==> src/rtl/aout_cmd_scheduler.sv <==
// aout_cmd_scheduler
// Round-robin scheduler sharing one Moore output-control unit between NREQ
// requesters. Each granted opcode is turned into a select cycle followed by a
// single apply cycle (ain=00). The unit is parked on 01 (clear mode selected,
// nothing applied) whenever it is not being commanded. A shadow copy of the
// unit's output bit is kept for status reads.
module aout_cmd_scheduler #(
  parameter int NREQ  = 4,
  parameter int IDX_W = 2,
  parameter int GAP   = 1
) (
  input  logic              clock,
  input  logic              reset,
  input  logic [NREQ-1:0]   req,
  input  logic [2*NREQ-1:0] op,
  output logic [NREQ-1:0]   ack,
  output logic [1:0]        ain_out,
  output logic              busy,
  output logic [IDX_W-1:0]  grant_id,
  output logic              shadow_aout,
  output logic              init_done
);

  typedef enum logic [2:0] {
    ST_INIT_SEL   = 3'd0,
    ST_INIT_APPLY = 3'd1,
    ST_IDLE       = 3'd2,
    ST_SEL        = 3'd3,
    ST_APPLY      = 3'd4,
    ST_DONE       = 3'd5,
    ST_GAP        = 3'd6
  } state_t;

  localparam logic [1:0] CMD_APPLY  = 2'b00;
  localparam logic [1:0] CMD_CLEAR  = 2'b01;
  localparam logic [1:0] CMD_TOGGLE = 2'b10;
  localparam logic [1:0] CMD_SET    = 2'b11;

  // Park counter runs 0..GAP-2 while in ST_GAP (DONE is the first park cycle).
  localparam int GCW = (GAP > 2) ? $clog2(GAP) : 1;

  state_t            state_r;
  state_t            state_nxt_s;
  logic [IDX_W-1:0]  last_r;
  logic [1:0]        op_r;
  logic [GCW-1:0]    gap_cnt_r;

  logic              found_s;
  logic [IDX_W-1:0]  pick_s;
  logic [IDX_W-1:0]  cand_s;
  logic [2*NREQ-1:0] op_shift_s;
  logic [1:0]        op_nxt_s;
  logic [IDX_W-1:0]  grant_nxt_s;
  logic [1:0]        ain_nxt_s;
  logic [NREQ-1:0]   ack_nxt_s;
  logic              busy_nxt_s;
  logic              shadow_nxt_s;
  logic              init_done_nxt_s;

  // Effect of an applied command on the unit's output bit.
  function automatic logic apply_cmd(input logic [1:0] cmd, input logic cur);
    case (cmd)
      CMD_CLEAR:  apply_cmd = 1'b0;
      CMD_TOGGLE: apply_cmd = ~cur;
      CMD_SET:    apply_cmd = 1'b1;
      default:    apply_cmd = cur;
    endcase
  endfunction

  // One-hot decode of a requester index.
  function automatic logic [NREQ-1:0] onehot(input logic [IDX_W-1:0] idx);
    onehot      = '0;
    onehot[idx] = 1'b1;
  endfunction

  // Round-robin search starting one past the last grant, wrapping around.
  always_comb begin
    found_s = 1'b0;
    pick_s  = last_r;
    cand_s  = last_r;
    for (int k = 1; k <= NREQ; k++) begin
      cand_s = IDX_W'((int'(last_r) + k) % NREQ);
      if (!found_s && req[cand_s]) begin
        found_s = 1'b1;
        pick_s  = cand_s;
      end else begin
        found_s = found_s;
      end
    end
  end

  assign op_shift_s = op >> {pick_s, 1'b0};

  // Next-state logic, opcode capture and grant selection.
  always_comb begin
    state_nxt_s = state_r;
    op_nxt_s    = op_r;
    grant_nxt_s = grant_id;
    case (state_r)
      ST_INIT_SEL:   state_nxt_s = ST_INIT_APPLY;
      ST_INIT_APPLY: state_nxt_s = ST_IDLE;
      ST_IDLE: begin
        if (found_s) begin
          state_nxt_s = ST_SEL;
          grant_nxt_s = pick_s;
          op_nxt_s    = op_shift_s[1:0];
        end else begin
          state_nxt_s = ST_IDLE;
        end
      end
      ST_SEL: begin
        if (op_r == CMD_APPLY) begin
          state_nxt_s = ST_DONE;
        end else begin
          state_nxt_s = ST_APPLY;
        end
      end
      ST_APPLY: state_nxt_s = ST_DONE;
      ST_DONE: begin
        if (GAP <= 1) begin
          state_nxt_s = ST_IDLE;
        end else begin
          state_nxt_s = ST_GAP;
        end
      end
      ST_GAP: begin
        if (int'(gap_cnt_r) >= GAP - 2) begin
          state_nxt_s = ST_IDLE;
        end else begin
          state_nxt_s = ST_GAP;
        end
      end
      default: state_nxt_s = ST_INIT_SEL;
    endcase
  end

  // Output decode for the upcoming state, so every output leaves a flop.
  always_comb begin
    ain_nxt_s       = CMD_CLEAR;
    ack_nxt_s       = '0;
    busy_nxt_s      = 1'b1;
    shadow_nxt_s    = shadow_aout;
    init_done_nxt_s = init_done;
    case (state_nxt_s)
      ST_INIT_SEL:   ain_nxt_s = CMD_CLEAR;
      ST_INIT_APPLY: ain_nxt_s = CMD_APPLY;
      ST_IDLE: begin
        ain_nxt_s  = CMD_CLEAR;
        busy_nxt_s = 1'b0;
      end
      ST_SEL:        ain_nxt_s = op_nxt_s;
      ST_APPLY:      ain_nxt_s = CMD_APPLY;
      ST_DONE: begin
        ain_nxt_s = CMD_CLEAR;
        ack_nxt_s = onehot(grant_nxt_s);
      end
      ST_GAP:        ain_nxt_s = CMD_CLEAR;
      default:       ain_nxt_s = CMD_CLEAR;
    endcase
    if (state_r == ST_APPLY) begin
      shadow_nxt_s = apply_cmd(op_r, shadow_aout);
    end else if (state_r == ST_INIT_APPLY) begin
      shadow_nxt_s    = 1'b0;
      init_done_nxt_s = 1'b1;
    end else begin
      shadow_nxt_s = shadow_aout;
    end
  end

  // State, bookkeeping and registered outputs.
  always_ff @(posedge clock) begin
    if (reset) begin
      state_r     <= ST_INIT_SEL;
      last_r      <= IDX_W'(NREQ - 1);
      op_r        <= 2'b00;
      gap_cnt_r   <= '0;
      ack         <= '0;
      ain_out     <= CMD_CLEAR;
      busy        <= 1'b1;
      grant_id    <= '0;
      shadow_aout <= 1'b0;
      init_done   <= 1'b0;
    end else begin
      state_r     <= state_nxt_s;
      op_r        <= op_nxt_s;
      grant_id    <= grant_nxt_s;
      ack         <= ack_nxt_s;
      ain_out     <= ain_nxt_s;
      busy        <= busy_nxt_s;
      shadow_aout <= shadow_nxt_s;
      init_done   <= init_done_nxt_s;
      if (state_r == ST_IDLE && found_s) begin
        last_r <= pick_s;
      end else begin
        last_r <= last_r;
      end
      if (state_r == ST_GAP) begin
        gap_cnt_r <= gap_cnt_r + GCW'(1);
      end else begin
        gap_cnt_r <= '0;
      end
    end
  end

endmodule
==> config.mk <==
export PLATFORM = ihp-sg13g2
export DESIGN_NAME = aout_cmd_scheduler
export DESIGN_NICKNAME = d
export VERILOG_FILES = /design/src/rtl/aout_cmd_scheduler.sv
export SDC_FILE = /design/constraint.sdc
export NUM_CORES = 1
export LEC_CHECK = 0
export BUFFER_PORTS_ARGS = -buffer_cell sg13g2_buf_2
export CELL_PAD_IN_SITES_DETAIL_PLACEMENT = 1
export CELL_PAD_IN_SITES_GLOBAL_PLACEMENT = 1
export CORE_MARGIN = 20
export CORE_UTILIZATION = 42
export DETAILED_ROUTE_END_ITERATION = 6
export GPL_ROUTABILITY_DRIVEN = 0
export GPL_TIMING_DRIVEN = 0
export PLACE_DENSITY_LB_ADDON = 0.1
export SLEW_MARGIN = 20
export SYNTH_ARGS = -nofsm -noshare
export SYNTH_HDL_FRONTEND = slang
export SYNTH_SLANG_ARGS = --single-unit
export TNS_END_PERCENT = 50
==> constraint.sdc <==
create_clock -name clock -period 1.55 [get_ports clock]
set_clock_uncertainty 0.15 [all_clocks]
set_input_delay 0.31 -clock clock [delete_from_list [all_inputs] [get_ports clock]]
set_output_delay 0.31 -clock clock [all_outputs]
set_load 0.01 [all_outputs]
## Word level (Yosys, flattened, before mapping)

Cells that the tools add are included.
Widths: inputs -> output; s select.

- Flip-flop bits (word level): 18
- Output and inout port bits: 11

- Add/sub/neg operators: 4
- Order comparisons: 6
- Eq/ne operators: 15
- Shifts and indexed selects: 1
- Multiplexer cells: 30
- Bitwise operators: 3
- Reduce and logical (&&, ||, !) cells: 16

Operator list:

| kind | number |
|---|---|
| $mux 2 | 8 |
| $eq 3x3->1 const B | 5 |
| $lt 2x3->1 const B | 5 |
| $pmux 3 s5 | 1 |
| $mux 1 | 14 |
| $eq 3x2->1 const B | 4 |
| $bmux 1 s2 | 4 |
| $shr 8x3->2 | 1 |
| $eq 3x1->1 const B | 2 |
| $logic_and 1x1->1 | 5 |
| $add 2x1->2 const B | 2 |
| $add 2x2->2 const B | 2 |
| $eq 2x2->1 const B | 2 |
| $ne 4x1->1 const B | 1 |
| $pmux 2 s2 | 1 |
| $reduce_and 2->1 | 2 |
| $reduce_or 2->1 | 2 |
| $logic_not 1->1 | 3 |
| $logic_not 3->1 | 1 |
| $not 1->1 | 3 |
| $pmux 1 s3 | 1 |
| $reduce_or 3->1 | 1 |
| $demux 1 s2 | 1 |
| $eq 2x1->1 const B | 1 |
| other kinds (3) | 3 |

## Depth between registers and ports, before layout

Gate-level depths: netlist of run 1.

- Depth after elaboration: 19
- Depth in mapped cells: 7

## Worst setup path after synthesis of run 1

No wires, ideal clock.

- Path kind: input -> register
- Start: in req[0]
- End: reg op_r[1]
- Setup time: 0.119 ns
- Arrival time: 1.012 ns
- Data required time: 1.281 ns
- Path slack: 0.269 ns
- Cell stages on the path: 7
- Path buffers: 1
- Cells stage by stage: inv_1 > a22oi_1 > o21ai_1 > buf_4 > mux4_1 > and3_1 > a21o_1

- Word-level cells in the longest chain between the ends: 15
- Elaborated cells between the ends (all ways): 25

RTL lines:

| what | line | text |
|---|---|---|
| start, declared | 14 | `input logic [NREQ-1:0] req,` |
| $bmux 1 s2 | 83 | `if (!found_s && req[cand_s]) begin` |
| $mux 1 (not written as such) | 83 |  |
| $mux 1 | 83 |  |
| $logic_not 1->1 | 83 |  |
| $logic_and 1x1->1 | 83 |  |
| $mux 1 | 83 |  |
| $logic_not 1->1 | 83 |  |
| $logic_and 1x1->1 | 83 |  |
| $mux 1 | 83 |  |
| $logic_not 1->1 | 83 |  |
| $logic_and 1x1->1 | 83 |  |
| $mux 2 | 83 |  |
| $shr 8x3->2 | 92 | `assign op_shift_s = op >> {pick_s, 1'b0};` |
| $mux 2 * | 103 | `if (found_s) begin` |
| $mux 2 * | 99 | `case (state_r)` |
| end signal, assigned | 185 | `op_r <= op_nxt_s;` |
| end, declared | 45 | `logic [1:0] op_r;` |

Every way passes the cells marked *; elsewhere a longest branch is shown, timed or not. The select of a mux whose other input is x is not followed.
A chain may end at the register's enable or synchronous reset.

## Final worst setup path of run 1

- Start: in req[3]
- End: reg ain_out[0]

- Word-level cells in the longest chain between the ends: 17
- Elaborated cells between the ends (all ways): 32

RTL lines:

| what | line | text |
|---|---|---|
| $bmux 1 s2 | 83 |  |
| $mux 1 (not written as such) | 83 |  |
| $mux 1 | 83 |  |
| $logic_not 1->1 | 83 |  |
| $logic_and 1x1->1 | 83 |  |
| $mux 1 | 83 |  |
| $logic_not 1->1 | 83 |  |
| $logic_and 1x1->1 | 83 |  |
| $mux 1 | 83 |  |
| $logic_not 1->1 | 83 |  |
| $logic_and 1x1->1 | 83 |  |
| $mux 1 | 83 |  |
| $mux 1 | 103 |  |
| $pmux 3 s5 | 99 |  |
| $eq 3x3->1 or $eq 3x1->1 (tied branches) | 144 | `case (state_nxt_s)` |
| $reduce_or 2->1 (no line) | - |  |
| $pmux 2 s2 * | 144 |  |
| end signal, assigned | 188 | `ain_out <= ain_nxt_s;` |
| end, declared | 17 | `output logic [1:0] ain_out,` |

Marks and branches as above.

==> results by group, run 1 <==
Critical path
  • Path depth of the worst reg2reg path: 9
  • CP Buf/Inv Count: 3
  • Kind of cell adding the most delay to the critical path: simple AND/OR/NAND/NOR gates
  • Critical Path RT: 1.44 ns
  • Slowest-stage cell, CP: nor4_2
  • Slowest stage delay, CP: 0.25 ns
  • CP Cell Sequence: buf_2, nor4_2, nor2_1, nand2b_1, buf_8, buf_2, nor2_1, a22oi_1, nand4_1
  • Crit path kind: in -> reg
  • Critical R2R Launch: state_r[0]
  • Crit path launch type: input pin
  • Reg2reg end: op_r[0]
  • Levels on crit path: 9
  • Crit-path max FO: 8
  • CP Data Arrival Time: 1.36 ns
  • CP endpoint kind: flop
  • FF-to-FF setup slack: 0.09 ns

GRT
  • Overflow after GRT: 0
  • Largest net degree at the start of global routing: 9
  • Number of global-route vias before repair: 860
  • Gr usage total: 4.93%
  • First-pass GRT wire length: 5670 um
  • Initial antenna violation count: 0

Floorplan
  • Core ar.: 3890 um^2
  • Die area: 11000 um^2
  • Tapcells: 0
  • Die width: 105 um
  • Io pins: 25
  • Initial core utilization: 45.2%
  • FP Rows: 16
  • Die Ht: 105 um

Detailed routing
  • Total Wirelength: 3730 um
  • Wire per inst: 23.2 um
  • Via count: 864
  • Pre-Repair DR Iteration Count: 4
  • DRC Markers: 0
  • Vias per cell: 5.37
  • Number of DRC markers after the initial detailed-route iteration: 50
  • DRT antenna net count: 0

Placed design
  • Post-placement cell count: 154
  • Dpl cell area: 2130 um^2
  • Final HPWL DP: 3030 um
  • PortBufs: 24

Logic synthesis
  • Synth top area share: 50.1%
  • Ys Warns: 1
  • Biggest area consumer among synthesized cells: dfrbpq_1
  • Post-synthesis instance total: 109
  • Distinct cells, synth: 25
  • Seq/Total Area, Yosys: 50.1%
  • #FFs+latches synth: 18
  • Post-Syn Area per Cell: 16.1 um^2
  • Synth top area cells: dfrbpq_1 (50%), nor2_1 (8.2%), o21ai_1 (5.7%)
  • Mapped Area: 1760 um^2

Status
  • Status: complete, no violations

Pwr
  • Peak VDD IR: 0.00421 V
  • PwrDens: 453 nW/um^2
  • Leak: 97.1 nW

Clock tree
  • Clk slew on worst S/H paths: 0.06 ns
  • Clock Sinks: 18
  • Latest clock arrival within the worst-skew pair: 0.19 ns
  • TritonCTS clock tree: done
  • Cts hold-fix bufs: 0
  • Clock root cell: buf_2
  • Depth of the CTS H-tree: 2
  • Postcts setup bufs: 0
  • CTS buffer count: 5
  • CTS max path bufs: 2

Hold path
  • Hold Path Class: in -> reg
  • WHS Path Cells: 3
  • Worst Hold Launch: reset
  • Hold Path End: state_r[0]

Timing
  • Max-fanout violation count: 0
  • Slew Limit Fails: 0
  • Final Cycle Share: 94.4%
  • Min Tclk post-route: 1.46 ns
  • Final setup fails: 0
  • Final hold vios: 0
  • Slew HR: 88.6%
  • Fmax: 684 MHz
  • RSZ-0062 raised after global routing: false
  • Slew @ Worst Pin: 0.286 ns

Layout
  • NumNets Final: 175
  • Fillers: 287
  • Reg area: 882 um^2
  • Finished Cell Area: 2200 um^2
  • Share of layout cells above drive strength 1: 23.0%
  • Ant diodes: 0
  • Multi-input logic area: 766 um^2
  • Fin cells: 161
  • Synth-to-layout area growth: 24.7%

Run
  • Max-Cap Viols: 0
stage by stage:
| stage | hold WS, ns | setup slack [ns] | util (%) | TNS [ns] | power (mW) |
|---|---|---|---|---|---|
| after floorplan | 0.138 | 0.269 | - | 0 | 0.776 |
| after global placement | 0.144 | -0.0118 | 54.0 | -0.0118 | 0.820 |
| after detailed placement | 0.173 | -0.192 | 54.8 | -0.336 | 0.832 |
| after CTS | 0.190 | 0.0443 | 56.3 | 0 | 0.998 |
| after global routing | 0.193 | 0.00351 | 56.4 | 0 | 1.03 |
| final | 0.195 | 0.0871 | 56.4 | 0 | 0.994 |
cell usage in the layout (no fill, tap or decap), types with 2 or more instances in the layout:
| master | count |
|---|---|
| buf_1 | 4 |
| nand3_1 | 2 |
| a21o_1 | 2 |
| inv_1 | 10 |
| nand2_1 | 6 |
| nor2_1 | 20 |
| buf_2 | 31 |
| o21ai_1 | 11 |
| mux2_1 | 3 |
| nor2b_1 | 4 |
| dfrbpq_1 | 18 |
| tiehi | 18 |
| nor3_1 | 2 |
| buf_4 | 2 |
| nand2b_1 | 2 |
| a22oi_1 | 8 |
| a21oi_1 | 8 |
cell type report:
cell class	instances	area share [%]
Multi-Input combinational cell	77	34.9
Clock inverter	2	0.496
Buffer	5	3.06
Tie cell	18	5.95
Sequential cell	18	40.2
Clock buffer	5	2.07
Inverter	8	1.98
Timing Repair Buffer	28	11.4
worst min-delay path: cells and delay by family:
kind                   cells  cell delay (ns)
and+or+nand+nor            1             0.05
buffers and inverters      2             0.15
sequential cells by signal (all words and copies together) (netlist names):
| register | flops |
|---|---|
| ack | 4 |
| last_r | 2 |
| ain_out | 2 |
| state_r | 3 |
| op_r | 2 |
| busy | 1 |
| shadow_aout | 1 |
| init_done | 1 |
| grant_id | 2 |
what timing repair did:
item | CTS | global route
endpoints found under the setup margin | 2 | 3
gates cloned | 0 | 0
resized for setup | 2 | 1
pin swaps | 0 | 2
synth_stat cells:
cell type  instances
and2_1             1
and3_1             1
or2_1              1
nor2b_1            4
nand2_1            6
nand2b_1           3
buf_8              1
nor4_2             1
nand4_1            1
a21o_1             2
a221oi_1           1
nor3_1             2
nor2_1            20
mux4_1             1
nor3_2             1
a21oi_1            8
nand3_1            2
mux2_1             3
a22oi_1            8
buf_4              2
tiehi              1
inv_1              8
dfrbpq_1          18
buf_1              2
o21ai_1           11
power by group:
group          internal, mW  switching [mW]
Clock                0.0680           0.101
Sequential            0.652          0.0155
Combinational        0.0740          0.0833
routing by layer:
metal	up-vias	GRT usage (%)	wire length [um]
Metal5	-	0	0
Metal4	0	0	78
Metal3	14	6.97	1580
Metal2	377	13.7	2070
Metal1	473	-	-
worst max-delay path by stage:
stage | from | endpoint | slack [ns]
after global routing | state_r[0] | ain_out[0] | 0.004
after global placement | req[3] | ain_out[0] | -0.01
after floorplan | req[0] | op_r[1] | 0.27
after detailed placement | req[3] | ain_out[0] | -0.19
final | req[3] | ain_out[0] | 0.09
after CTS | state_r[0] | ain_out[0] | 0.04
cells by family (layout without fill, tap and decap cells):
kind of cell,count (synthesis),count (layout),synth area share (%)
AO/OA/AOI/OAI,30,30,17.0
buffers and inverters,13,48,6.29
flip-flops,18,18,50.1
multiplexers,4,4,5.26
other,1,18,0.412
AND/OR/NAND/NOR,43,43,20.9
Power figures use the tool's default switching activity.
==> inputs of run 2 (changes only) <==
==> constraint.sdc (replaced) <==
create_clock -name clock -period 1.55 [get_ports clock]
set_clock_uncertainty 0.15 [all_clocks]
set_input_delay 0 -clock clock [delete_from_list [all_inputs] [get_ports clock]]
set_output_delay 0 -clock clock [all_outputs]
set_load 0.01 [all_outputs]
==> run 2 against run 1 <==
  * Wire length decreased by 0.13%
  * Sequential share of layout area down 0.30 points
  * First-iteration DRC count increased by 18%
  * Hold slack got worse by 0.17 ns
  * Final area up 0.74%
  * Non-clock buffer count rose by 1
  * Sequential power barely moved
  * Global-route usage did not move
  * Via count is 1.0% higher
  * Utilization up 0.42 points
  * Cell count is 0.62% higher
  * Critical path type is now reg -> reg
  * Critical endpoint is now op_r[0]
  * Largest cell class unchanged
  * Highest routed layer unchanged
==> results by group, run 2 (same netlist as run 1, synthesis figures left out) <==
GRT
  • Gr usage total: 4.93%
  • Largest net degree at the start of global routing: 9
  • Number of global-route vias before repair: 862
  • Initial antenna violation count: 0
  • First-pass GRT wire length: 5670 um
  • Overflow after GRT: 0

Critical path
  • CP Buf/Inv Count: 4
  • Slowest-stage cell, CP: dfrbpq_1
  • Slowest stage delay, CP: 0.19 ns
  • Kind of cell adding the most delay to the critical path: buffers and inverters
  • CP most frequent cell: buf_2
  • FF-to-FF setup slack: 0.09 ns
  • Critical Path RT: 1.47 ns
  • CP endpoint kind: flop
  • Crit-path max FO: 8
  • CP Cell Sequence: buf_4, buf_2, nand2b_2, nand2b_1, buf_8, buf_2, nor2_1, a22oi_1, a21oi_1
  • CP Data Arrival Time: 1.38 ns
  • Crit path launch type: flop
  • Crit path kind: reg -> reg

Layout
  • Ant diodes: 0
  • Commonest non-fill, non-tap cell in the layout: buf_2
  • Final core utilization: 56.9%
  • Finished Cell Area: 2210 um^2
  • NumNets Final: 176
  • Synth-to-layout area growth: 25.7%
  • Share of layout cells above drive strength 1: 22.8%
  • Largest register FFs: 4
  • Largest Register: ack
  • Reg area: 882 um^2
  • Multi-input logic area: 766 um^2
  • Most frequent cells in the layout: buf_2 (31), nor2_1 (20), dfrbpq_1 (18), tiehi (18), o21ai_1 (11)
  • Largest regs: ack (4), state_r (3)
  • Fillers: 288

Timing
  • Min Tclk post-route: 1.46 ns
  • Final hold vios: 0
  • RSZ-0062 raised after global routing: false
  • Max-fanout violation count: 0
  • Final Cycle Share: 94.1%
  • Fin Hold WS: 0.0208 ns
  • Fmax: 685 MHz
  • Final setup fails: 0
  • Slew @ Worst Pin: 0.286 ns
  • Slew Limit Fails: 0
  • Slew HR: 88.6%
  • Setup TNS Final: 0 ns

Clock tree
  • CTS buffer count: 5
  • Latest clock arrival within the worst-skew pair: 0.19 ns
  • CTS max path bufs: 2
  • TritonCTS clock tree: done
  • Clock root cell: buf_2
  • Depth of the CTS H-tree: 2
  • Clock Sinks: 18
  • Postcts setup bufs: 0
  • Clk slew on worst S/H paths: 0.06 ns

Detailed routing
  • Via count: 873
  • DRT antenna net count: 0
  • Vias per cell: 5.39
  • Number of DRC markers after the initial detailed-route iteration: 59
  • Metal3 wire length: 1580 um
  • Pre-Repair DR Iteration Count: 4
  • Total Wirelength: 3720 um
  • Metal4 wire len: 78 um
  • DR top layer: Metal4
  • DRC Markers: 0
  • Wire per inst: 23.0 um
  • Metal2 WL: 2070 um

Floorplan
  • Die width: 105 um
  • FP Rows: 16
  • Initial core utilization: 45.2%
  • Die area: 11000 um^2
  • Core ar.: 3890 um^2
  • Io pins: 25
  • Tapcells: 0
  • Die Ht: 105 um

Placed design
  • Final HPWL DP: 3030 um
  • Dpl cell area: 2130 um^2
  • PortBufs: 24

Pwr
  • Leak: 95.9 nW
  • Peak VDD IR: 0.00421 V
  • Int Power: 0.795 mW
  • Switching Fraction: 20.1%
  • NetSw: 0.200 mW
  • Total power: 0.995 mW
  • Reg power frac: 67.0%
  • Clk pwr share: 17.0%
  • Logic pwr share: 16.0%
  • PwrDens: 450 nW/um^2

Hold path
  • Hold Path Class: in -> reg

Status
  • Status: complete, no violations

Run
  • Max-Cap Viols: 0
[run 2: per-stage QoR]
stage,cells,setup WS (ns)
after floorplan,126,0.297
after global placement,150,0.194
after detailed placement,154,-0.0408
after CTS,162,0.0443
after global routing,162,0.00351
final,162,0.0909
[run 2: cell type report]
cell class	count	area share (%)
flip-flops and latches	18	39.9
inverters	8	1.97
clock inverters	2	0.492
plain buffers	5	3.04
repair buffers	29	12.1
tie cells	18	5.91
clock buffers	5	2.05
multi-input cells	77	34.6
[run 2: power by group through the flow]
stage	sequential [mW]	combinational [mW]	clock, mW
floorplan	0.675	0.101	0
global placement	0.675	0.145	0
detailed placement	0.677	0.155	0
CTS	0.667	0.158	0.175
global route	0.669	0.175	0.190
finish	0.667	0.159	0.169
[run 2: per-layer routing]
metal / vias to the layer above / global-route usage [%]
Metal5: - / 0
Metal4: 0 / 0
Metal3: 14 / 6.94
Metal2: 383 / 13.7
Metal1: 476 / -
[run 2: final timing paths]
| kind | startpoint | to | cells past startpoint |
|---|---|---|---|
| worst max register to register | state_r[0] | op_r[0] | 9 |
| worst min register to register | op_r[0] | op_r[0] | 2 |
| worst max-delay path | state_r[0] | op_r[0] | 9 |
| worst min-delay path | op[4] | ain_out[0] | 4 |
[run 2: repair_timing]
action | in CTS | in global routing
setup endpoints to repair | 2 | 3
cloned | 0 | 0
hold buffers | 1 | 0
pin swaps | 0 | 2
gates resized for setup | 2 | 1
endpoints found under the hold margin | 6 | 0
[run 2: worst min-delay path, cell delays in order]
cell and delay, ns:
buf_2 0.05, mux2_1 0.09, a22oi_1 0.09, nand4_1 0.06
==> inputs of run 3 (changes only) <==
--- a/config.mk
+++ b/config.mk
@@ -9,7 +9,7 @@
 export CELL_PAD_IN_SITES_DETAIL_PLACEMENT = 1
 export CELL_PAD_IN_SITES_GLOBAL_PLACEMENT = 1
 export CORE_MARGIN = 20
-export CORE_UTILIZATION = 42
+export CORE_UTILIZATION = 45
 export DETAILED_ROUTE_END_ITERATION = 6
 export GPL_ROUTABILITY_DRIVEN = 0
 export GPL_TIMING_DRIVEN = 0
==> constraint.sdc (replaced) <==
create_clock -name clock -period 1.8 [get_ports clock]
set_clock_uncertainty 0.15 [all_clocks]
set_input_delay 0 -clock clock [delete_from_list [all_inputs] [get_ports clock]]
set_output_delay 0 -clock clock [all_outputs]
set_load 0.02 [all_outputs]
==> run 3 against run 2 <==
  * Sequential cell count stayed put
  * Combinational power decreased by 10%
  * Utilization increased by 6.8 points
  * Critical path type unchanged
  * Largest cell class unchanged
==> results by group, run 3 (same netlist as run 1, synthesis figures left out) <==
Pwr
  • NetSw: 0.185 mW
  • PwrDens: 389 nW/um^2
  • Clk pwr share: 17.8%
  • Logic pwr share: 16.4%
  • Int Power: 0.685 mW
  • Leak: 72.8 nW
  • Reg power frac: 65.8%
  • Switching Fraction: 21.3%
  • Peak VDD IR: 0.00172 V

Timing
  • Final hold vios: 0
  • Final setup fails: 0
  • Slew HR: 89.9%
  • Fmax: 629 MHz
  • Setup ws final: 0.211 ns
  • Min Tclk post-route: 1.59 ns
  • Slew @ Worst Pin: 0.253 ns
  • Max-fanout violation count: 0
  • RSZ-0062 raised after global routing: false
  • Fin Hold WS: 0.0189 ns
  • Slew Limit Fails: 0
  • Setup TNS Final: 0 ns
  • Final Cycle Share: 88.3%

GRT
  • Grt peak-use layer: Metal2
  • First-pass GRT wire length: 5980 um
  • Overflow after GRT: 0
  • Largest net degree at the start of global routing: 9
  • Metal3 usage: 8.52%
  • Gr usage total: 5.21%
  • Number of global-route vias before repair: 947
  • Metal2 GRT Util: 12.6%
  • Initial antenna violation count: 0
  • Metal4 GRT Util: 0.229%

Detailed routing
  • Number of DRC markers after the initial detailed-route iteration: 55
  • Total Wirelength: 3670 um
  • Vias per cell: 5.49
  • Pre-Repair DR Iteration Count: 4
  • DRC Markers: 0
  • DRT antenna net count: 0
  • Wire per inst: 22.4 um
  • Via count: 901

Layout
  • Synth-to-layout area growth: 27.0%
  • Ant diodes: 0
  • NumNets Final: 178
  • Largest register FFs: 4
  • Share of layout cells above drive strength 1: 20.7%
  • Largest regs: ack (4), state_r (3)
  • Final core utilization: 63.7%
  • Commonest non-fill, non-tap cell in the layout: buf_2
  • Largest Register: ack
  • Fillers: 247
  • Most frequent cells in the layout: buf_2 (29), nor2_1 (20), dfrbpq_1 (18), tiehi (18), o21ai_1 (11)

Clock tree
  • TritonCTS clock tree: done
  • Depth of the CTS H-tree: 2
  • Clock root cell: buf_2
  • CTS max path bufs: 2
  • Postcts setup bufs: 0
  • Clk slew on worst S/H paths: 0.05 ns
  • Latest clock arrival within the worst-skew pair: 0.20 ns
  • Clock Sinks: 18
  • CTS buffer count: 5

Critical path
  • Kind of cell adding the most delay to the critical path: simple AND/OR/NAND/NOR gates
  • Crit-path max FO: 8
  • CP Cell Sequence: buf_4, buf_1, nand2b_1, nand2b_1, buf_8, buf_1, nor2_1, a22oi_1, nand4_1
  • Crit path kind: reg -> reg
  • CP Data Arrival Time: 1.50 ns
  • Critical Path RT: 1.71 ns
  • Slowest-stage cell, CP: dfrbpq_1
  • CP Buf/Inv Count: 4
  • Crit path launch type: flop
  • Slowest stage delay, CP: 0.18 ns
  • CP endpoint kind: flop

Floorplan
  • Die Ht: 103 um
  • Core ar.: 3510 um^2
  • Tapcells: 0
  • Initial core utilization: 50.1%
  • FP Rows: 15
  • Io pins: 25
  • Die area: 10500 um^2
  • Die width: 103 um

Status
  • Status: complete, no violations

Run
  • Max-Cap Viols: 0

Placed design
  • Final HPWL DP: 2900 um
  • PortBufs: 24
  • Pre-CTS setup slack: 0.218 ns

Hold path
  • Hold Path Class: in -> reg
run 3: cell types whose count changed in the layout (fill, tap and decap cells not counted):
cell	change
nand2b_2	-1
nand2b_1	+1
dlygate4sd3_1	+2
buf_1	+2
buf_2	-2
run 3: through the flow:
stage | power (mW) | cells | cell area (um^2)
global route | 0.908 | 164 | 2240
detailed placement | 0.720 | 154 | 2130
CTS | 0.874 | 163 | 2220
global placement | 0.710 | 150 | 2100
floorplan | 0.673 | 126 | 1880
finish | 0.870 | 164 | 2240
run 3: repair_timing:
item	CTS	global route
hold endpoints to repair	8	1
hold buffers	2	1
gates resized for setup	0	0
run 3: final timing paths:
path                            cells after the start          to  startpoint  slack (ns)
worst max-delay path                                9  ain_out[0]  state_r[0]        0.21
worst min-delay path                                4  ain_out[0]       op[6]        0.02
worst max register to register                      9  ain_out[0]  state_r[0]        0.21
worst min register to register                      2   init_done   init_done        0.16
run 3: cell type report:
cell class / count / area (um^2) / share of cell area [%]
buffer: 5 / 67.1 / 3.00
clock inverter: 2 / 10.9 / 0.487
clock buffer: 5 / 45.4 / 2.03
multi-input combinational: 77 / 760 / 34.0
sequential: 18 / 882 / 39.4
timing repair buffer: 31 / 296 / 13.2
tie: 18 / 131 / 5.84
inverter: 8 / 43.5 / 1.95
run 3: metal layers:
layer / wire [um] / share of wire (%) / vias to the layer above
Metal3: 1710 / 46 / 14
Metal2: 1890 / 51 / 406
Metal4: 69 / 1.9 / 2
Metal5: 13 / 0.35 / -
Metal1: - / - / 479
run 3: power by group through the flow:
stage                     Clock (mW)  Sequential [mW]  Combinational, mW
after floorplan                    0            0.586             0.0867
after global placement             0            0.581              0.129
after detailed placement           0            0.582              0.138
after CTS                      0.160            0.573              0.141
after global routing           0.175            0.574              0.158
final                          0.155            0.573              0.143
run 3: worst register-to-register path, stage by stage (launching register included):
cell      delay, ns
dfrbpq_1       0.18
buf_4          0.09
buf_1          0.15
nand2b_1       0.15
nand2b_1       0.11
buf_8          0.08
buf_1          0.15
nor2_1         0.10
a22oi_1        0.15
nand4_1        0.14
